==> src/rtl/vline_fetch_pkg.sv <==
// Shared definitions for the video line-fetch scheduler: FSM states,
// timing defaults common with the timing generator, credit counter width.
package vline_fetch_pkg;

  localparam int unsigned LINE_WORDS_DEF = 600;   // H_ACT 1200 / 2 pixels per DDR word
  localparam int unsigned V_ACT_DEF      = 1920;  // active lines per frame
  localparam int unsigned CREDIT_W       = 3;     // lines_ready width, covers 1..7 buffers

  typedef enum logic [2:0] {
    IDLE,
    REQ,
    WAIT_ACK,
    WAIT_DONE,
    DONE
  } state_e;

endpackage

==> src/rtl/vline_edge_det.sv <==
// Registered-history edge detector: one-cycle rise/fall strobes for a
// level signal coming from the timing generator.
module vline_edge_det (
  input  logic clk,
  input  logic rst_n,
  input  logic sig_i,
  output logic rise_o,
  output logic fall_o
);

  logic sig_q;

  // Previous-cycle sample of the input level
  always_ff @(posedge clk) begin
    if (!rst_n) sig_q <= 1'b0;
    else        sig_q <= sig_i;
  end

  assign rise_o = sig_i & ~sig_q;
  assign fall_o = ~sig_i & sig_q;

endmodule

==> src/rtl/vline_fetch_sched.sv <==
// Line-fetch scheduler: issues one DDR line read per request/ack handshake,
// keeps at most NUM_LINEBUF lines buffered ahead of scan-out, restarts on
// vsync and pulses underflow when a line starts with nothing buffered.
// Optional feature macro: FB_SWAP_EN (alternate framebuffer base select).
module vline_fetch_sched
  import vline_fetch_pkg::*;
#(
  parameter int unsigned          LINE_WORDS  = LINE_WORDS_DEF,
  parameter int unsigned          V_ACT       = V_ACT_DEF,
  parameter int unsigned          NUM_LINEBUF = 2,
  parameter int unsigned          ADDR_W      = 32,
  parameter logic [ADDR_W-1:0]    LINE_STRIDE = ADDR_W'(32'h0000_1000)
) (
  input  logic                clk,
  input  logic                rst_n,
  input  logic                enable,
  input  logic [ADDR_W-1:0]   fb_base,
`ifdef FB_SWAP_EN
  input  logic [ADDR_W-1:0]   fb_base_alt,
  input  logic                swap_req,
  output logic                swap_ack,
`endif
  input  logic                vsync,
  input  logic                de,
  output logic                rd_req,
  output logic [ADDR_W-1:0]   rd_addr,
  output logic [15:0]         rd_len,
  input  logic                rd_ack,
  input  logic                rd_done,
  output logic [2:0]          lines_ready,
  output logic                underflow,
  output logic                frame_busy
);

  localparam int unsigned        LIDX_W   = $clog2(V_ACT + 1);
  localparam logic [LIDX_W-1:0]  IDX_END  = LIDX_W'(V_ACT);
  localparam logic [LIDX_W-1:0]  IDX_LAST = LIDX_W'(V_ACT - 1);
  localparam logic [LIDX_W-1:0]  IDX_ONE  = LIDX_W'(1);
  localparam logic [CREDIT_W-1:0] NBUF    = CREDIT_W'(NUM_LINEBUF);
  localparam logic [CREDIT_W-1:0] CR_ONE  = CREDIT_W'(1);

  state_e                state_q;
  logic [LIDX_W-1:0]     line_idx_q;
  logic [ADDR_W-1:0]     addr_acc_q;
  logic [ADDR_W-1:0]     rd_addr_q;
  logic [CREDIT_W-1:0]   lines_ready_q, lines_ready_d;
  logic                  rd_req_q;
  logic                  underflow_q;
  logic                  frame_busy_q;
  logic                  stale_q;

  logic                  vsync_rise, unused_vsync_fall;
  logic                  de_rise, de_fall;
  logic                  frame_start;
  logic                  done_ok;
  logic [ADDR_W-1:0]     start_base;

  vline_edge_det u_vsync_edge (
    .clk    (clk),
    .rst_n  (rst_n),
    .sig_i  (vsync),
    .rise_o (vsync_rise),
    .fall_o (unused_vsync_fall)
  );

  vline_edge_det u_de_edge (
    .clk    (clk),
    .rst_n  (rst_n),
    .sig_i  (de),
    .rise_o (de_rise),
    .fall_o (de_fall)
  );

  assign frame_start = vsync_rise & enable;
  // A completion is counted only for the current frame's request
  assign done_ok     = (state_q == WAIT_DONE) & rd_done & ~stale_q;

`ifdef FB_SWAP_EN
  logic sel_q, sel_d, swap_ack_q;

  // Base select toggles when a swap is requested at frame start
  always_comb begin
    sel_d      = swap_req ? ~sel_q : sel_q;
    start_base = sel_d ? fb_base_alt : fb_base;
  end

  // Select state and one-cycle acknowledge of an applied swap
  always_ff @(posedge clk) begin
    if (!rst_n) begin
      sel_q      <= 1'b0;
      swap_ack_q <= 1'b0;
    end else begin
      swap_ack_q <= frame_start & swap_req;
      if (frame_start) sel_q <= sel_d;
    end
  end

  assign swap_ack = swap_ack_q;
`else
  assign start_base = fb_base;
`endif

  // Credit count: fill on completion, drain on scan-out; both at once cancel
  always_comb begin
    lines_ready_d = lines_ready_q;
    if (frame_start) begin
      lines_ready_d = '0;
    end else if (done_ok && !de_fall) begin
      lines_ready_d = lines_ready_q + CR_ONE;
    end else if (!done_ok && de_fall && lines_ready_q != '0) begin
      lines_ready_d = lines_ready_q - CR_ONE;
    end
  end

  // Fetch FSM with registered request, address and status outputs
  always_ff @(posedge clk) begin
    if (!rst_n) begin
      state_q       <= IDLE;
      line_idx_q    <= '0;
      addr_acc_q    <= '0;
      rd_addr_q     <= '0;
      lines_ready_q <= '0;
      rd_req_q      <= 1'b0;
      underflow_q   <= 1'b0;
      frame_busy_q  <= 1'b0;
      stale_q       <= 1'b0;
    end else begin
      lines_ready_q <= lines_ready_d;
      underflow_q   <= de_rise && (lines_ready_q == '0);
      if (rd_done && stale_q) stale_q <= 1'b0;

      if (frame_start) begin
        state_q      <= REQ;
        line_idx_q   <= '0;
        addr_acc_q   <= start_base;
        frame_busy_q <= 1'b1;
        rd_req_q     <= 1'b0;
        // An unacked request is simply dropped; an accepted one will still
        // report rd_done, which must be swallowed rather than counted.
        if ((state_q == WAIT_ACK && rd_ack) ||
            (state_q == WAIT_DONE && !done_ok)) begin
          stale_q <= 1'b1;
        end
      end else begin
        case (state_q)
          IDLE: ;
          REQ: begin
            if (!enable) begin
              state_q <= IDLE;
            end else if (line_idx_q == IDX_END) begin
              state_q <= DONE;
            end else if (lines_ready_q < NBUF) begin
              rd_req_q   <= 1'b1;
              rd_addr_q  <= addr_acc_q;
              addr_acc_q <= addr_acc_q + LINE_STRIDE;
              state_q    <= WAIT_ACK;
            end
          end
          WAIT_ACK: begin
            if (rd_ack) begin
              rd_req_q <= 1'b0;
              state_q  <= WAIT_DONE;
            end
          end
          WAIT_DONE: begin
            if (done_ok) begin
              line_idx_q <= line_idx_q + IDX_ONE;
              if (line_idx_q == IDX_LAST) frame_busy_q <= 1'b0;
              state_q <= REQ;
            end
          end
          DONE: begin
            if (!enable) state_q <= IDLE;
          end
          default: state_q <= IDLE;
        endcase
      end
    end
  end

  assign rd_req      = rd_req_q;
  assign rd_addr     = rd_addr_q;
  assign rd_len      = 16'(LINE_WORDS);
  assign lines_ready = lines_ready_q;
  assign underflow   = underflow_q;
  assign frame_busy  = frame_busy_q;

endmodule

==> config.mk <==
export PLATFORM = asap7
export DESIGN_NAME = vline_fetch_sched
export DESIGN_NICKNAME = d
export VERILOG_FILES = /design/src/rtl/vline_fetch_pkg.sv /design/src/rtl/vline_edge_det.sv /design/src/rtl/vline_fetch_sched.sv
export SDC_FILE = /design/constraint.sdc
export NUM_CORES = 1
export LEC_CHECK = 0
export BUFFER_PORTS_ARGS = -buffer_cell BUFx3_ASAP7_75t_R
export CORE_UTILIZATION = 25
export CORNER = WC
export CTS_CLUSTER_DIAMETER = 15
export DETAILED_ROUTE_END_ITERATION = 16
export GPL_ROUTABILITY_DRIVEN = 0
export PLACE_DENSITY = 0.56
export SLEW_MARGIN = 20
export SYNTH_ARGS = -nofsm -noshare
export SYNTH_HDL_FRONTEND = slang
export SYNTH_SLANG_ARGS = --single-unit
==> constraint.sdc <==
# times in ps, capacitances in fF
create_clock -name clk -period 580 [get_ports clk]
set_input_delay 58 -clock clk [delete_from_list [all_inputs] [get_ports clk]]
set_output_delay 58 -clock clk [all_outputs]
set_load 5 [all_outputs]
==> results of run 1 <==
==> per-stage QoR <==
stage / hold slack, ps / cell area [um^2] / utilization [%] / total power [mW]
after detailed placement: 78.61 / 70.60 / 27.54 / 0.1925
after global routing: 0.1911 / 73.08 / 28.51 / 0.2766
after global placement: 77.60 / 70.36 / 27.45 / 0.1923
after floorplan: 68.95 / 65.92 / - / 0.1863
after CTS: 0.3975 / 72.42 / 28.25 / 0.2701
final: 8.595 / 73.08 / 28.51 / 0.2677
==> cell type report <==
class,count,area share (%)
Multi-Input combinational cell,282,41.38
Timing Repair Buffer,100,11.85
Inverter,70,4.190
Clock inverter,2,0.1995
Tie cell,16,0.9577
Clock buffer,14,1.995
Tap cell,118,4.709
Sequential cell,87,34.72
==> sequential cells by signal, indices dropped and copies added, names as in the netlist <==
signal	cells
addr_acc_q	32
rd_addr	32
line_idx_q	11
lines_ready	3
state_q	3
frame_busy	1
rd_req	1
stale_q	1
u_de_edge.sig_q	1
u_vsync_edge.sig_q	1
underflow	1
==> synthesized netlist by cell type, types with 2 or more instances <==
cell type / number / area share, %
AO32x1: 5 / 0.89
AND4x1: 8 / 1.3
INVx1: 70 / 4.7
OAI21x1: 7 / 1.3
NOR3x1: 4 / 0.98
AND3x1: 16 / 2.1
AOI211x1: 2 / 0.54
OA21x2: 21 / 3.3
DFFHQNx1: 87 / 39
AO21x1: 20 / 2.7
XOR2x2: 3 / 0.74
AOI21x1: 13 / 2.3
OA211x2: 47 / 8.4
AND5x1: 3 / 0.54
OR4x1: 13 / 2.0
BUFx2: 83 / 9.3
NAND2x1: 43 / 5.8
XNOR2x2: 4 / 0.98
OA31x2: 4 / 1.3
OR5x1: 7 / 1.3
OR2x2: 8 / 1.1
NOR2x1: 3 / 0.40
AO22x1: 5 / 1.0
OR3x1: 14 / 1.9
NAND3x1: 2 / 0.49
AND2x2: 24 / 3.2
BUFx3: 4 / 0.54
AO221x1: 2 / 0.45
==> worst paths after layout <==
| path | start | cells after the start | slack (ps) | to |
|---|---|---|---|---|
| hold / removal | fb_base[9] | 2 | 9 | addr_acc_q[9] |
| setup / recovery | line_idx_q[3] | 6 | 74 | rd_addr[17] |
| hold reg to reg | rd_addr[10] | 1 | 77 | rd_addr[10] |
| setup reg to reg | line_idx_q[3] | 6 | 74 | rd_addr[17] |
==> per-layer routing <==
layer,vias to the layer above,track usage (%)
M1,1797,-
M2,2291,11.37
M3,190,8.690
M4,70,2.220
M5,0,1.600
M6,0,0
M7,-,0
==> power by group through the flow <==
stage | clock, mW | sequential, mW | combinational (mW)
4_1_cts | 0.0831 | 0.150 | 0.0368
2_1_floorplan | 0 | 0.155 | 0.0311
3_5_place_dp | 0 | 0.156 | 0.0364
5_1_grt | 0.0868 | 0.150 | 0.0393
3_3_place_gp | 0 | 0.156 | 0.0362
6_report | 0.0802 | 0.150 | 0.0372
==> cells by family after synthesis <==
kind of cell             count (synthesis)  synth area share [%]
other                                    2                0.1340
AO/OA/AOI/OAI                          127                 22.37
flip-flops                              87                 38.85
adder cells (fa/ha/maj)                  1                0.3126
buffers and inverters                  158                 14.71
AND/OR/NAND/NOR                        147                 21.90
XOR/XNOR                                 7                 1.719
==> repair_timing <==
action | 4_1_cts | 5_1_grt
setup buffers | 0 | 0
endpoints found under the hold margin | 3 | 9
hold buffers | 3 | 9
==> worst max-delay path, cell delays in order, from the launching register on <==
cell,delay [ps]
DFFHQNx1,112
AND4x1,61
AND5x2,86
NOR3x2,80
BUFx6f,68
NAND2x1,26
OA211x2,44
==> impl_metrics.csv, run 1 <==
group,metric,value,unit
cells_and_area,multiInputGateArea,30.24,um^2
power,p_comb_share,13.9,%
timing,min_period,505.7,ps
die,fp.coreArea,256.3,um^2
timing,setup_slack,74.26,ps
routing,m2Wirelength,557,um
routing,drt_wl_total,1308,um
cells_and_area,layout_common_cells,"DFFHQNx1 (87), BUFx3 (79), INVx1 (70)",
worst_setup_path,end_kind,"flop",
clocking,cts_inserted_buffers,9,
cells_and_area,nets,606,
clocking,post_cts_resized,0,
worst_setup_path,criticalPathCategory,"reg2reg",
timing,hold_violations,0,
power,switchingPower,0.06948,mW
cells_and_area,final_common_cell,"DFFHQNx1",
die,io_pins,93,
timing,worstMarginPinSlew,168.4,ps
status,status,"complete, no violations",
synthesis,synth_cell_types,35,
place,place.port_buffers,76,
synthesis,ys_seq_elements,87,
die,floorplan.die.height,18.16,um
cells_and_area,drive_gt1_share,40.11,%
clocking,cts_root_buffer,"BUFx4",
routing,vias,4348,
synthesis,synthArstFlopShare,0,%
place,hpwl,939.7,um
synthesis,synth_area,65.30,um^2
cells_and_area,final_cells,689,
die,start_util,25.47,%
worst_setup_path,cp_data_required_time,656,ps
clocking,clkSinkCount,87,
timing,clock.fmax,1.977,GHz
synthesis,netlist_instances,529,
power,p_seq_share,56.1,%
routing,via_per_inst,6.311,
cells_and_area,fillers,1189,
cells_and_area,seqCellArea,25.37,um^2
timing,fin_crit_sh,87.20,%
synthesis,synth_ff_type,"DFFHQNx1",
place,dp.cells,661,
power,clock_power_share,30.0,%
synthesis,ys_warn_count,1,
clocking,htree_levels,3,
die,die_w,18.16,um
timing,setup_viol,0,
place,preCtsSetupSlack,81.83,ps
routing,wl_per_cell,1.898,um
routing,wl_m4,107,um
clocking,tritoncts,"built",
global_routing,grt_max_degree,50,
power,p_int,0.1972,mW
global_routing,grt_usage,4.842,%
cells_and_area,num_antenna_cells,0,
global_routing,grt_pass1_vias,4078,
global_routing,grt_pass1_wl,2004,um
worst_setup_path,cp_data_arrival_time,582,ps
worst_setup_path,crit_path_start_kind,"flop",
run,maxCapViolations,0,
timing,slew_headroom,47.37,%
global_routing,grt_overflow_total,0,
timing,fin_setup_tns,0,ps
synthesis,syn_area_per_cell,0.1234,um^2
synthesis,ys_seq_area_share,38.85,%
routing,antenna_left,0,
timing,clock_skew,7.616,ps
clocking,clk_path_buf_depth,2,
routing,firstDrtPassIters,4,
power,leakagePower,964.6,nW
hold_path,hold_class,"in2reg",
clocking,clk_pin_slew,38,ps
routing,drc,0,
power,p_per_area,3663,nW/um^2
timing,rsz0062_at_grt,"false",
routing,drtIter0Drc,78,
routing,highest_layer,"M5",
power,ir_drop,1.490,mV
die,rows,59,
routing,m3_length,575,um
cells_and_area,area_growth,11.90,%
worst_setup_path,crit_fanout,26,
die,die_area,329.9,um^2
timing,slew_viol_final,0,
clocking,clk_latency,96,ps
power,switching_share,25.96,%
Note: power is estimated with default switching activity, not from simulation.
==> run 2, diff against run 1 <==
==> constraint.sdc (replaced) <==
# times in ps, capacitances in fF
create_clock -name clk -period 530 [get_ports clk]
set_input_delay 53 -clock clk [delete_from_list [all_inputs] [get_ports clk]]
set_output_delay 53 -clock clk [all_outputs]
set_load 5 [all_outputs]
==> impl_metrics.csv, run 2 (synthesized netlist as in run 1, its figures left out) <==
group,metric,value,unit
die,start_util,25.47,%
clocking,cts_root_buffer,"BUFx4",
clocking,clk_latency,97,ps
routing,wl_per_cell,1.893,um
worst_setup_path,criticalPathCategory,"reg2reg",
routing,firstDrtPassIters,4,
die,rows,59,
routing,drt_wl_total,1321,um
die,fp.coreArea,256.3,um^2
place,hpwl,951.7,um
timing,clock.fmax,2.169,GHz
power,p_comb_share,13.4,%
power,p_int,0.2342,mW
clocking,post_cts_resized,0,
power,total_power,0.3110,mW
routing,drtIter0Drc,92,
timing,min_period,461.1,ps
die,floorplan.die.height,18.16,um
routing,antenna_left,0,
hold_path,hold-path-cell-count,3,
routing,via_per_inst,6.350,
worst_setup_path,crit_path_start_kind,"flop",
cells_and_area,nets,615,
hold_path,min_from,"fb_base[22]",
worst_setup_path,ff2ff_path_depth,6,
timing,hold_violations,0,
worst_setup_path,r2r_slack,69,ps
clocking,clk_pin_slew,39,ps
timing,slew_headroom,41.10,%
power,switching_share,24.36,%
timing,worstMarginPinSlew,188.5,ps
routing,vias,4432,
routing,drc,0,
worst_setup_path,crit_fanout,35,
power,p_per_area,4197,nW/um^2
place,place.port_buffers,76,
clocking,clkSinkCount,87,
hold_path,holdPathEnd,"addr_acc_q[22]",
die,die_area,329.9,um^2
global_routing,grt_pass1_vias,4218,
clocking,clk_path_buf_depth,2,
clocking,tritoncts,"built",
clocking,cts_setup_buffers,0,
worst_setup_path,end_kind,"flop",
cells_and_area,fillers,1231,
timing,setup_viol,0,
cells_and_area,drive_gt1_share,41.03,%
timing,setup_slack,68.90,ps
power,leakagePower,985.0,nW
global_routing,grt_max_degree,49,
cells_and_area,seqCellArea,25.37,um^2
power,clock_power_share,33.9,%
global_routing,grt_usage,4.931,%
status,status,"complete, no violations",
clocking,cts_inserted_buffers,9,
global_routing,grt_pass1_wl,2041,um
worst_setup_path,r2r_start,"state_q[0]",
power,p_seq_share,52.7,%
global_routing,grt_overflow_total,0,
place,preCtsSetupSlack,78.82,ps
worst_setup_path,cp_data_required_time,620,ps
worst_setup_path,regToRegEndpoint,"addr_acc_q[14]",
cells_and_area,final_common_cell,"DFFHQNx1",
timing,clock_skew,6.549,ps
cells_and_area,num_antenna_cells,0,
cells_and_area,layout_common_cells,"DFFHQNx1 (87), BUFx3 (78), INVx1 (70)",
timing,slew_viol_final,0,
run,maxCapViolations,0,
die,die_w,18.16,um
die,io_pins,93,
worst_setup_path,cp_data_arrival_time,551,ps
timing,rsz0062_at_grt,"false",
timing,fin_crit_sh,87.00,%
cells_and_area,multiInputGateArea,30.24,um^2
power,ir_drop,1.355,mV
hold_path,hold_class,"in2reg",
power,switchingPower,0.07574,mW
timing,fin_setup_tns,0,ps
clocking,htree_levels,3,
cells_and_area,area_growth,13.46,%
run 2: cell types whose count changed in the layout (fill, tap and decap cells not counted), sizes merged:
cell / before / now
INV: 72 / 70
BUF: 114 / 125
run 2: power by group through the flow:
stage	clock network, mW	logic (mW)	registers, mW
2_1_floorplan	0	0.0340	0.170
3_3_place_gp	0	0.0406	0.170
3_5_place_dp	0	0.0407	0.170
4_1_cts	0.108	0.0423	0.164
5_1_grt	0.113	0.0442	0.164
6_report	0.105	0.0418	0.164
run 2: critical path, cell delays in order, from the launching register on:
cell,delay (ps)
DFFHQNx1,114
INVx1,52
NAND3x1,71
NOR3x2,51
BUFx6f,53
AO221x1,54
OA211x2,53
run 2: layout make-up:
| cell class | instances | share of cell area [%] |
|---|---|---|
| sequential | 87 | 34.24 |
| clock buffer | 16 | 2.755 |
| timing repair buffer | 109 | 12.48 |
| tie | 16 | 0.9445 |
| tap | 118 | 4.644 |
| inverter | 70 | 4.132 |
| multi-input combinational | 282 | 40.81 |
run 2: what timing repair did:
item,CTS,global route
endpoints found under the hold margin,15,0
setup endpoints to repair,0,0
hold buffers,15,0
run 2: routing by layer:
metal	routed length [um]	up-vias	global-route usage (%)	share of wire [%]
M5	63	0	1.712	4.8
M6	0	0	0	0
M1	-	1815	-	-
M7	0	-	0	0
M2	572	2344	11.55	43
M4	115	61	2.244	8.7
M3	569	212	8.818	43
run 2: worst max-delay path by stage:
stage / start / endpoint / slack [ps] / depth (start not counted)
floorplan: addr_acc_q[15] / addr_acc_q[31] / 63 / 7
global placement: line_idx_q[5] / rd_addr[13] / 81 / 5
detailed placement: line_idx_q[5] / addr_acc_q[16] / 79 / 6
CTS: line_idx_q[5] / addr_acc_q[14] / 70 / 6
global route: state_q[0] / addr_acc_q[14] / 43 / 6
finish: state_q[0] / addr_acc_q[14] / 69 / 6
run 2: metrics by stage:
stage / util, % / cell area, um^2 / instances / hold WS, ps
2_1_floorplan: - / 65.92 / 543 / 63.95
3_3_place_gp: 27.68 / 70.96 / 667 / 77.87
3_5_place_dp: 27.68 / 70.96 / 667 / 78.48
4_1_cts: 28.90 / 74.10 / 698 / 6.782
5_1_grt: 28.90 / 74.10 / 698 / 1.985
6_report: 28.90 / 74.10 / 698 / 10.88
